## src/rtl/mem_access_stage.sv

```systemverilog
// MEM stage of the pipelined OTTER core: RV32I loads/stores over a REQ/ACK data bus
// with an abort timeout, load-data formatting and the MEM/WB pipeline register.
module mem_access_stage #(
    parameter int unsigned TIMEOUT_CYCLES = 255
) (
    input  logic        CLK,
    input  logic        RST,
    input  logic [1:0]  SIZE_MEM,
    input  logic        SIGN_MEM,
    input  logic        MEM_READ_2_MEM,
    input  logic        MEM_WRITE_MEM,
    input  logic        REG_WRITE_MEM,
    input  logic        RF_WR_SEL_MEM,
    input  logic [31:0] ALU_RESULT_MEM,
    input  logic [31:0] RS2_MEM,
    input  logic [4:0]  RD_MEM,
    input  logic [31:0] PC_N_MEM,
    output logic        DBUS_REQ,
    output logic        DBUS_WE,
    output logic [31:0] DBUS_ADDR,
    output logic [3:0]  DBUS_BE,
    output logic [31:0] DBUS_WDATA,
    input  logic        DBUS_ACK,
    input  logic [31:0] DBUS_RDATA,
    output logic        STALL,
    output logic        REG_WRITE_WB,
    output logic        RF_WR_SEL_WB,
    output logic [4:0]  RD_WB,
    output logic [31:0] ALU_RESULT_WB,
    output logic [31:0] LOAD_DATA_WB,
    output logic [31:0] PC_N_WB,
    output logic        MISALIGN_ERR,
    output logic        BUS_ERR
);

    typedef enum logic [0:0] { S_IDLE = 1'b0, S_BUSY = 1'b1 } state_t;

    // Counter value seen in the last BUSY cycle before the access is abandoned.
    localparam logic [9:0] TO_LAST = 10'(TIMEOUT_CYCLES - 32'd1);

    function automatic logic [3:0] store_be(input logic [1:0] size, input logic [1:0] off);
        logic [3:0] be;
        case (size)
            2'b00:   be = 4'b0001 << off;
            2'b01:   be = off[1] ? 4'b1100 : 4'b0011;
            2'b10:   be = 4'b1111;
            default: be = 4'b0000;
        endcase
        return be;
    endfunction

    function automatic logic [31:0] store_wdata(input logic [1:0] size, input logic [31:0] rs2);
        logic [31:0] wd;
        case (size)
            2'b00:   wd = {4{rs2[7:0]}};
            2'b01:   wd = {2{rs2[15:0]}};
            default: wd = rs2;
        endcase
        return wd;
    endfunction

    function automatic logic [31:0] load_fmt(input logic [1:0] size, input logic zext,
                                             input logic [1:0] off, input logic [31:0] rdata);
        logic [7:0]  b;
        logic [15:0] h;
        logic [31:0] r;
        case (off)
            2'b00:   b = rdata[7:0];
            2'b01:   b = rdata[15:8];
            2'b10:   b = rdata[23:16];
            default: b = rdata[31:24];
        endcase
        h = off[1] ? rdata[31:16] : rdata[15:0];
        case (size)
            2'b00:   r = zext ? {24'h000000, b} : {{24{b[7]}}, b};
            2'b01:   r = zext ? {16'h0000, h} : {{16{h[15]}}, h};
            default: r = rdata;
        endcase
        return r;
    endfunction

    logic        idle_s, acc_s, mis_s, ack_s, timeout_s, start_s, stall_s;
    state_t      state_q, state_d;
    logic [9:0]  cnt_q, cnt_d;
    logic        req_q, req_d, we_q, we_d;
    logic [31:0] addr_q, addr_d, wdata_q, wdata_d;
    logic [3:0]  be_q, be_d;
    logic [1:0]  off_q, off_d, size_q, size_d;
    logic        zext_q, zext_d;
    logic        rw_wb_q, rw_wb_d, sel_wb_q, sel_wb_d;
    logic [4:0]  rd_wb_q, rd_wb_d;
    logic [31:0] alu_wb_q, alu_wb_d, ld_wb_q, ld_wb_d, pcn_wb_q, pcn_wb_d;
    logic        mis_err_q, mis_err_d, bus_err_q, bus_err_d;

    // Next-state, bus and MEM/WB register computation.
    always_comb begin
        idle_s    = (state_q == S_IDLE);
        acc_s     = MEM_READ_2_MEM | MEM_WRITE_MEM;
        mis_s     = acc_s & ((SIZE_MEM == 2'b11)
                           | ((SIZE_MEM == 2'b01) & ALU_RESULT_MEM[0])
                           | ((SIZE_MEM == 2'b10) & (ALU_RESULT_MEM[1:0] != 2'b00)));
        ack_s     = ~idle_s & DBUS_ACK;
        timeout_s = ~idle_s & ~DBUS_ACK & (cnt_q == TO_LAST);
        start_s   = idle_s & acc_s & ~mis_s;
        if (idle_s) begin
            stall_s = start_s;
        end else begin
            stall_s = ~DBUS_ACK & ~timeout_s;
        end

        state_d  = state_q;
        cnt_d    = 10'd0;
        req_d    = req_q;
        we_d     = we_q;
        addr_d   = addr_q;
        be_d     = be_q;
        wdata_d  = wdata_q;
        off_d    = off_q;
        size_d   = size_q;
        zext_d   = zext_q;
        rw_wb_d  = 1'b0;
        sel_wb_d = sel_wb_q;
        rd_wb_d  = rd_wb_q;
        alu_wb_d = alu_wb_q;
        ld_wb_d  = ld_wb_q;
        pcn_wb_d = pcn_wb_q;

        if (start_s) begin
            state_d = S_BUSY;
            req_d   = 1'b1;
            we_d    = MEM_WRITE_MEM;
            addr_d  = {ALU_RESULT_MEM[31:2], 2'b00};
            be_d    = store_be(SIZE_MEM, ALU_RESULT_MEM[1:0]);
            wdata_d = store_wdata(SIZE_MEM, RS2_MEM);
            off_d   = ALU_RESULT_MEM[1:0];
            size_d  = SIZE_MEM;
            zext_d  = SIGN_MEM;
        end else if (ack_s | timeout_s) begin
            state_d = S_IDLE;
            req_d   = 1'b0;
        end else if (!idle_s) begin
            cnt_d = cnt_q + 10'd1;
        end else begin
            cnt_d = 10'd0;
        end

        // A stalled cycle inserts a bubble; aborted or faulting accesses never write the RF.
        if (!stall_s) begin
            rw_wb_d  = REG_WRITE_MEM & ~(idle_s & mis_s) & ~timeout_s;
            sel_wb_d = RF_WR_SEL_MEM;
            rd_wb_d  = RD_MEM;
            alu_wb_d = ALU_RESULT_MEM;
            pcn_wb_d = PC_N_MEM;
        end else begin
            rw_wb_d = 1'b0;
        end

        if (ack_s & ~we_q) begin
            ld_wb_d = load_fmt(size_q, zext_q, off_q, DBUS_RDATA);
        end else begin
            ld_wb_d = ld_wb_q;
        end

        mis_err_d = idle_s & mis_s;
        bus_err_d = timeout_s;
    end

    // State, bus request and MEM/WB registers.
    always_ff @(posedge CLK) begin
        if (RST) begin
            state_q   <= S_IDLE;
            cnt_q     <= 10'd0;
            req_q     <= 1'b0;
            we_q      <= 1'b0;
            addr_q    <= 32'h0000_0000;
            be_q      <= 4'b0000;
            wdata_q   <= 32'h0000_0000;
            off_q     <= 2'b00;
            size_q    <= 2'b00;
            zext_q    <= 1'b0;
            rw_wb_q   <= 1'b0;
            sel_wb_q  <= 1'b0;
            rd_wb_q   <= 5'd0;
            alu_wb_q  <= 32'h0000_0000;
            ld_wb_q   <= 32'h0000_0000;
            pcn_wb_q  <= 32'h0000_0000;
            mis_err_q <= 1'b0;
            bus_err_q <= 1'b0;
        end else begin
            state_q   <= state_d;
            cnt_q     <= cnt_d;
            req_q     <= req_d;
            we_q      <= we_d;
            addr_q    <= addr_d;
            be_q      <= be_d;
            wdata_q   <= wdata_d;
            off_q     <= off_d;
            size_q    <= size_d;
            zext_q    <= zext_d;
            rw_wb_q   <= rw_wb_d;
            sel_wb_q  <= sel_wb_d;
            rd_wb_q   <= rd_wb_d;
            alu_wb_q  <= alu_wb_d;
            ld_wb_q   <= ld_wb_d;
            pcn_wb_q  <= pcn_wb_d;
            mis_err_q <= mis_err_d;
            bus_err_q <= bus_err_d;
        end
    end

    assign STALL         = stall_s;
    assign DBUS_REQ      = req_q;
    assign DBUS_WE       = we_q;
    assign DBUS_ADDR     = addr_q;
    assign DBUS_BE       = be_q;
    assign DBUS_WDATA    = wdata_q;
    assign REG_WRITE_WB  = rw_wb_q;
    assign RF_WR_SEL_WB  = sel_wb_q;
    assign RD_WB         = rd_wb_q;
    assign ALU_RESULT_WB = alu_wb_q;
    assign LOAD_DATA_WB  = ld_wb_q;
    assign PC_N_WB       = pcn_wb_q;
    assign MISALIGN_ERR  = mis_err_q;
    assign BUS_ERR       = bus_err_q;

endmodule

```

## config.mk

```make
export PLATFORM = ihp-sg13g2
export DESIGN_NAME = mem_access_stage
export DESIGN_NICKNAME = d
export VERILOG_FILES = /design/src/rtl/mem_access_stage.sv
export SDC_FILE = /design/constraint.sdc
export NUM_CORES = 1
export LEC_CHECK = 0
export BUFFER_PORTS_ARGS = -buffer_cell sg13g2_buf_2
export CORE_MARGIN = 20
export CORE_UTILIZATION = 55
export DETAILED_ROUTE_END_ITERATION = 7
export GPL_TIMING_DRIVEN = 0
export PLACE_DENSITY_LB_ADDON = 0.12
export SLEW_MARGIN = 25
export SYNTH_ARGS = -nofsm -noshare
export SYNTH_HDL_FRONTEND = slang
export SYNTH_SLANG_ARGS = --single-unit
```

## constraint.sdc

```tcl
create_clock -name CLK -period 2.35 [get_ports CLK]
set_input_delay 0.47 -clock CLK [delete_from_list [all_inputs] [get_ports CLK]]
set_output_delay 0.47 -clock CLK [all_outputs]
set_load 0.005 [all_outputs]
```

==> results of run 1 <==
[power groups by stage]
| stage | registers (mW) | logic, mW | clock network, mW |
|---|---|---|---|
| 3_3_place_gp | 4.72 | 1.02 | 0 |
| 5_1_grt | 4.71 | 1.20 | 3.20 |
| 4_1_cts | 4.70 | 1.10 | 3.06 |
| 6_report | 4.70 | 1.10 | 3.05 |
| 2_1_floorplan | 4.72 | 0.599 | 0 |
| 3_5_place_dp | 4.73 | 1.09 | 0 |
[routing by layer]
layer / track usage, % / vias up / wire (um)
Metal1: - / 4561 / -
Metal2: 32.1 / 4176 / 24500
Metal3: 20.4 / 261 / 20800
Metal4: 0.572 / 8 / 1990
Metal5: 0 / - / 71
[sequential cells by signal (all words and copies together), names as in the netlist]
signal / count
DBUS_WDATA: 32
LOAD_DATA_WB: 32
REG_WRITE_WB: 1
cnt_q: 10
DBUS_REQ: 1
zext_q: 1
ALU_RESULT_WB: 32
MISALIGN_ERR: 1
DBUS_ADDR: 30
RF_WR_SEL_WB: 1
RD_WB: 5
DBUS_BE: 4
BUS_ERR: 1
size_q: 2
off_q: 2
DBUS_WE: 1
PC_N_WB: 32
[how the worst min path moves through the flow]
| stage | to | slack [ns] |
|---|---|---|
| global placement | DBUS_WDATA[21] | 0.28 |
| global route | BUS_ERR | 0.22 |
| finish | BUS_ERR | 0.25 |
| detailed placement | DBUS_WDATA[12] | 0.28 |
| CTS | BUS_ERR | 0.22 |
| floorplan | cnt_q[0] | 0.27 |
[critical path, stage by stage]
cell and delay [ns]:
buf_4 0.08, buf_1 0.15, o21ai_1 0.11, a21o_1 0.15, buf_4 0.11, a22oi_1 0.12, buf_8 0.11, buf_8 0.09
buf_8 0.08, buf_4 0.12, inv_1 0.04, buf_2 0.07
[layout by cell type (no fill, tap or decap), types with 7 or more instances in the layout]
cell type and instances:
nor2_1 19, o21ai_1 57, buf_2 328, inv_1 44
a22oi_1 16, xor2_1 7, nand2b_1 8, dfrbpq_1 187
nor2b_1 155, mux2_1 62, a21oi_1 71, nand2_1 20
a221oi_1 43, tiehi 188, mux2_2 49, nand3_1 55
nor3_1 35, buf_1 155, a21o_1 12, buf_8 42
buf_16 16
[through the flow]
stage	hold slack, ns	worst slack, ns	area [um2]	util, %
after CTS	0.222	0.0206	23800	77.1
after floorplan	0.269	0.672	18800	-
after global placement	0.281	0.438	21700	70.2
after detailed placement	0.284	-0.264	22300	72.1
final	0.245	0.166	23800	77.2
after global routing	0.218	0.0559	23800	77.2
[timing repair]
action / 4_1_cts / 5_1_grt
setup endpoints to repair: 1 / 1
pin swaps: 0 / 1
endpoints found under the hold margin: 0 / 0
setup buffers: 1 / 1
gates resized for setup: 3 / 3
[cell families (layout without fill, tap and decap cells)]
logic type	Yosys count	count (layout)
AOI/OAI and AO/OA	200	200
xor gates and xnor gates	9	9
and+or+nand+nor	305	305
muxes	112	112
other	2	190
buffers and inverters	140	589
DFF	188	188
[final cells by class]
class,instances,area share (%)
Clock inverter,4,0.0914
Tie cell,190,5.79
Clock buffer,49,6.31
Sequential cell,188,38.7
Timing Repair Buffer,396,14.5
Buffer,100,3.81
Multi-Input combinational cell,626,29.9
Inverter,40,0.914
[cell usage after synthesis, types with 20 or more instances]
cell type	instances	area share (%)
o21ai_1	57	3.0
dfrbpq_1	188	53
nor2b_1	155	8.0
nor3_1	35	1.8
nand3_1	55	2.9
a21oi_1	71	3.7
buf_1	73	3.0
mux2_2	49	5.6
mux2_1	62	6.4
a221oi_1	43	3.6
inv_1	40	1.2
nand2_1	20	0.83
==> impl_results.rst, run 1 <==
.. list-table::
   :header-rows: 1

   * - Metric
     - Value
   * - Run status
     - complete, but fails checks
   * - Violated checks
     - fanout limit
   * - Areal power density over the cells
     - around 370 mW/mm2
   * - Pre-Repair DR Iteration Count
     - 4
   * - NetSw
     - 1.64 mW
   * - Initial antenna violation count
     - 0
   * - Transition time at the pin with the least slew margin
     - 0.260 ns
   * - Total gr overflow
     - 0
   * - Highest clock rate
     - between 400 and 500 MHz
   * - Routed wire length
     - around 47000 um
   * - RSZ-0062 raised after global routing
     - false
   * - Critical Path Source
     - ALU_RESULT_MEM[0]
   * - Sequential cell area fraction in the yosys report
     - between 50 and 60%
   * - Post-synth top flop
     - dfrbpq_1
   * - Width of the chip
     - around 220 um
   * - Flop pwr share
     - 53.1%
   * - Post-synthesis mux area share
     - between 10% and 20%
   * - Total area of multi-input combinational cells
     - roughly 0.0071 mm2
   * - Number of max-slew violations in the final report
     - 0
   * - Count of buffers inserted at the top-level ports
     - about 310
   * - Type of the most critical hold path
     - input pin to flop
   * - Netlist Area Pre-Place
     - ~0.017 mm2
   * - Number of CTS-inserted buffers
     - 49
   * - Worst R2R Setup Slack
     - around 0.69 ns
   * - Max H-tree Level
     - 5
   * - Final antenna diode count
     - 0
   * - Crit path capture type
     - primary output
   * - Worst hold stages
     - 2
   * - Final weighted congestion of routability-driven global placement
     - 0.584
   * - Worst flop-to-flop path endpoint
     - PC_N_WB[25]
   * - Final net count
     - 1734
   * - Combinational family with the most area after synthesis
     - simple AND/OR/NAND/NOR gates
   * - Period minus WS final
     - roughly 2.2 ns
   * - Total negative slack
     - 0 ns
   * - Worst-case reg-to-reg path depth
     - 9
   * - VDD IR-drop max
     - between 6 and 7 mV
   * - Share of the synthesized area in compound gates (AO/OA/AOI/OAI)
     - between 10% and 20%
   * - Via-to-Cell Ratio
     - roughly 5.7
   * - Share of total power in combinational logic
     - 12.5%
   * - Well-tap cell count
     - 0
   * - Number of cell rows
     - 46
   * - DRC errors left
     - 0
   * - Power after layout
     - around 9 mW
   * - #FFs+latches synth
     - about 190
   * - Number of max-capacitance violations reported
     - 0
   * - Sequential Area
     - between 0.009 and 0.01 mm2
   * - Placed cells
     - ~1.5k
   * - Final clock skew
     - 0.0113 ns
   * - Clock group share of total power
     - between 30 and 40%
   * - Insertion delay of the later-clocked pin in the worst-skew pair
     - approximately 0.38 ns
   * - Hold Startpoint
     - DBUS_ACK
   * - Synthesized area per cell
     - ~18 um2
   * - Reg clk slew, reported paths
     - approximately 0.030 ns
   * - Startpoint-to-endpoint class of the critical path
     - input pin to primary output
   * - First-pass GRT wire length
     - between 60000 and 70000 um
   * - Number of DRC markers after the initial detailed-route iteration
     - roughly 540
   * - Total internal power
     - roughly 7.2 mW
   * - Final Hold Violating Endpoints
     - 0
   * - FF-to-FF Start
     - cnt_q[4]
   * - Simple-gate share of the synthesized area
     - 15.6%
   * - Hold-fix buffers, CTS
     - 0
   * - Parity-gate share of the synthesized area counting xor and xnor cells
     - 0.748%
   * - Switching fraction of total power
     - 18.5%
   * - Relative area change from synthesis to final layout
     - 36.4%
   * - Global routing usage summed across all routing layers
     - about an eighth
   * - Data arrival time of the worst path
     - 1.71 ns
   * - Top Ports
     - between 300 and 400
   * - Setup violation total in the final timing report
     - 0
   * - Maximum clock path buffer count
     - 3
   * - TritonCTS Sinks
     - 188
   * - Static leakage
     - between 600 and 700 nW
   * - Pins over their fanout limit
     - 1
   * - CP required
     - between 1.5 and 2 ns
   * - Largest net degree at the start of global routing
     - 17
   * - Root Buffer
     - buf_8
   * - Starting density of the core
     - between 50% and 60%
   * - Final HPWL DP
     - just under 40000 um
   * - Via count
     - roughly 9.0k
   * - Die height
     - roughly 220 um
   * - Number of filler instances in the final layout
     - about 1.4k
   * - Gate Count Post-Synth
     - approximately 960
   * - Worst slew margin relative to its limit
     - about nine tenths
   * - Share of the clock period used by the worst path
     - 93.0%
   * - TritonCTS clock tree
     - done
   * - Maximum fanout count along the critical path
     - 8
   * - Element type at the critical path start
     - input pin
   * - Post-detailed-route count of antenna-violating nets
     - 0
   * - Count of yosys warnings during synthesis
     - 1
   * - Number of non-filler instances in the completed layout
     - about 1.6k
   * - Number of global-route vias before repair
     - approximately 9.4k
   * - Core footprint
     - between 0.03 and 0.04 mm2
   * - Critical path destination
     - STALL
   * - Proportion of layout cells with a drive suffix above 1
     - between 20% and 30%
   * - Die footprint
     - about 0.048 mm2
   * - Detail-routed net length per standard cell
     - roughly 30 um
   * - Number of different library cells in the post-synthesis netlist
     - 31
Note: power is estimated with default switching activity, not from simulation.
==> run 2, diff against run 1 <==
--- a/config.mk
+++ b/config.mk
@@ -7,7 +7,7 @@
 export LEC_CHECK = 0
 export BUFFER_PORTS_ARGS = -buffer_cell sg13g2_buf_2
 export CORE_MARGIN = 20
-export CORE_UTILIZATION = 55
+export CORE_UTILIZATION = 48
 export DETAILED_ROUTE_END_ITERATION = 7
 export GPL_TIMING_DRIVEN = 0
 export PLACE_DENSITY_LB_ADDON = 0.12
==> constraint.sdc (replaced) <==
create_clock -name CLK -period 1.8 [get_ports CLK]
set_input_delay 0.36 -clock CLK [delete_from_list [all_inputs] [get_ports CLK]]
set_output_delay 0.36 -clock CLK [all_outputs]
set_load 0.005 [all_outputs]
==> impl_results.rst, run 2 (synthesis gave the netlist of run 1 again) <==
.. list-table::
   :header-rows: 1

   * - Metric
     - Value
   * - Hold-fix buffers, CTS
     - 0
   * - Tightest hold margin
     - ~0.13 ns
   * - Routed wire length
     - 49000 um
   * - Placed cells
     - around 1.5k
   * - Worst hold stages
     - 2
   * - First-pass GRT wire length
     - between 70000 and 80000 um
   * - Final clock skew
     - roughly 0.007 ns
   * - Area after DPL
     - between 0.02 and 0.025 mm2
   * - Critical Path Slowest Stage Cell
     - dfrbpq_2
   * - Leading cell type in the layout, fill and taps excluded
     - buf_2
   * - TritonCTS clock tree
     - done
   * - Worst slew margin relative to its limit
     - between 80% and 90%
   * - Period minus WS final
     - about 1.8 ns
   * - Most frequent cells in the layout
     - buf_2, tiehi, dfrbpq_1, buf_1, nor2b_1
   * - Number of cell rows
     - 49
   * - Element type at the critical path start
     - flop
   * - Root Buffer
     - buf_8
   * - Width of the chip
     - roughly 230 um
   * - Number of global-route vias before repair
     - between 9k and 10k
   * - Pre-Repair DR Iteration Count
     - 5
   * - Kind of cell with the highest combined delay on the critical path
     - buffers and inverters
   * - Worst-case reg-to-reg path depth
     - 9
   * - Data arrival time of the worst path
     - 1.39 ns
   * - Type of the most critical hold path
     - input pin to flop
   * - Number of max-capacitance violations reported
     - 0
   * - Starting density of the core
     - between 40% and 50%
   * - Violated checks
     - fanout limit
   * - Worst hold endpoint
     - BUS_ERR
   * - Post-Place Setup Slack
     - -0.608 ns
   * - Worst R2R Setup Slack
     - between 0.1 and 0.15 ns
   * - FF-to-FF Start
     - cnt_q[5]
   * - Number of filler instances in the final layout
     - 1751
   * - PnR worst setup slack
     - ~0.05 ns
   * - Largest net degree at the start of global routing
     - 17
   * - Stage delay of the slowest cell on the critical path
     - between 0.15 and 0.2 ns
   * - Share of the clock period used by the worst path
     - 97.3%
   * - Maximum fanout count along the critical path
     - 5
   * - Relative area change from synthesis to final layout
     - 37.8%
   * - Global routing usage summed across all routing layers
     - 11.9%
   * - Pins over their fanout limit
     - 1
   * - Setup violation total in the final timing report
     - 0
   * - Highest clock rate
     - approximately 570 MHz
   * - RSZ-0062 raised after global routing
     - true
   * - Crit path capture type
     - primary output
   * - Core footprint
     - 0.0353 mm2
   * - Post-layout util
     - approximately 68%
   * - Insertion delay of the later-clocked pin in the worst-skew pair
     - 0.37 ns
   * - Number of non-filler instances in the completed layout
     - about 1.6k
   * - Number of CTS-inserted buffers
     - between 40 and 50
   * - TritonCTS Sinks
     - 188
   * - Number of max-slew violations in the final report
     - 0
   * - Reg clk slew, reported paths
     - ~0.03 ns
   * - Transition time at the pin with the least slew margin
     - 0.282 ns
   * - Power after layout
     - approximately 12 mW
   * - Detail-routed net length per standard cell
     - between 30 and 40 um
   * - Via-to-Cell Ratio
     - between 5 and 6
   * - Final HPWL DP
     - ~40000 um
   * - Via count
     - roughly 9.0k
   * - DRC errors left
     - 0
   * - Die footprint
     - approximately 0.053 mm2
   * - Count of buffers inserted at the top-level ports
     - about 310
   * - Run status
     - complete, but fails checks
   * - Total negative slack
     - 0 ns
   * - Top Ports
     - around 320
   * - Total gr overflow
     - 0
   * - Well-tap cell count
     - 0
   * - VDD IR-drop max
     - 6.99 mV
   * - Fin area
     - 0.0241 mm2
   * - Startpoint-to-endpoint class of the critical path
     - flop to primary output
   * - Cell breakdown of the critical path
     - and4_2 -> nand4_1 -> buf_1 -> a22oi_1 -> buf_8 -> buf_16 -> buf_16 -> inv_8 -> buf_8
   * - Maximum clock path buffer count
     - 3
   * - Final antenna diode count
     - 0
   * - Worst flop-to-flop path endpoint
     - ALU_RESULT_WB[28]
   * - Proportion of layout cells with a drive suffix above 1
     - 28.1%
   * - Die height
     - about 230 um
   * - Static leakage
     - 859 nW
   * - Combined buffer and inverter count along the critical path
     - 6
   * - Initial antenna violation count
     - 0
   * - Number of DRC markers after the initial detailed-route iteration
     - around 570
   * - Post-detailed-route count of antenna-violating nets
     - 0
   * - Areal power density over the cells
     - approximately 480 mW/mm2
   * - CP required
     - 1.44 ns
   * - Max H-tree Level
     - 5
   * - Final Hold Violating Endpoints
     - 0
   * - Hold Startpoint
     - DBUS_ACK
   * - Final weighted congestion of routability-driven global placement
     - roughly 0.58
   * - Final net count
     - roughly 1.8k
run 2: cell types whose count changed in the layout (fill, tap and decap cells not counted), moves of 2 or more:
cell,change
dfrbpq_1,-4
buf_4,-3
dfrbpq_2,+4
buf_2,+3
buf_1,+18
buf_16,+2
run 2: layer usage:
metal | wire length (um) | global-route usage [%]
Metal4 | 1930 | 0.545
Metal5 | 0 | 0
Metal3 | 21700 | 18.8
Metal2 | 25300 | 29.5
run 2: worst max path at each step:
| stage | startpoint | to | slack (ns) | cells past startpoint |
|---|---|---|---|---|
| 6_report | cnt_q[5] | STALL | 0.05 | 9 |
| 5_1_grt | cnt_q[5] | STALL | -0.06 | 9 |
| 4_1_cts | cnt_q[4] | STALL | -0.01 | 9 |
| 3_5_place_dp | ALU_RESULT_MEM[0] | STALL | -0.61 | 12 |
| 3_3_place_gp | ALU_RESULT_MEM[1] | STALL | 0.10 | 9 |
| 2_1_floorplan | ALU_RESULT_MEM[0] | STALL | 0.34 | 8 |
run 2: cell type report:
| class | count | area [um2] | share of cell area [%] |
|---|---|---|---|
| Buffer | 98 | 916 | 3.80 |
| Clock buffer | 49 | 1500 | 6.25 |
| Clock inverter | 4 | 21.8 | 0.0904 |
| Inverter | 40 | 230 | 0.957 |
| Multi-Input combinational cell | 626 | 7130 | 29.6 |
| Sequential cell | 188 | 9220 | 38.3 |
| Tie cell | 190 | 1380 | 5.73 |
| Timing Repair Buffer | 419 | 3680 | 15.3 |
run 2: timing repair:
action / 4_1_cts / 5_1_grt
setup buffers: 21 / 9
endpoints found under the setup margin: 48 / 50
pin swaps: 4 / 1
gates resized for setup: 24 / 6
run 2: power breakdown:
part | internal [mW] | switching (mW)
logic | 0.753 | 0.724
clock network | 2.64 | 1.34
registers | 6.04 | 0.0963
run 2: worst register-to-register path: stages, from the launching register on:
cell and delay [ns]:
dfrbpq_2 0.19, and4_2 0.19, nand4_1 0.11, buf_1 0.10, a22oi_1 0.10, buf_8 0.11
buf_2 0.18, buf_8 0.12, buf_1 0.22, mux2_2 0.24
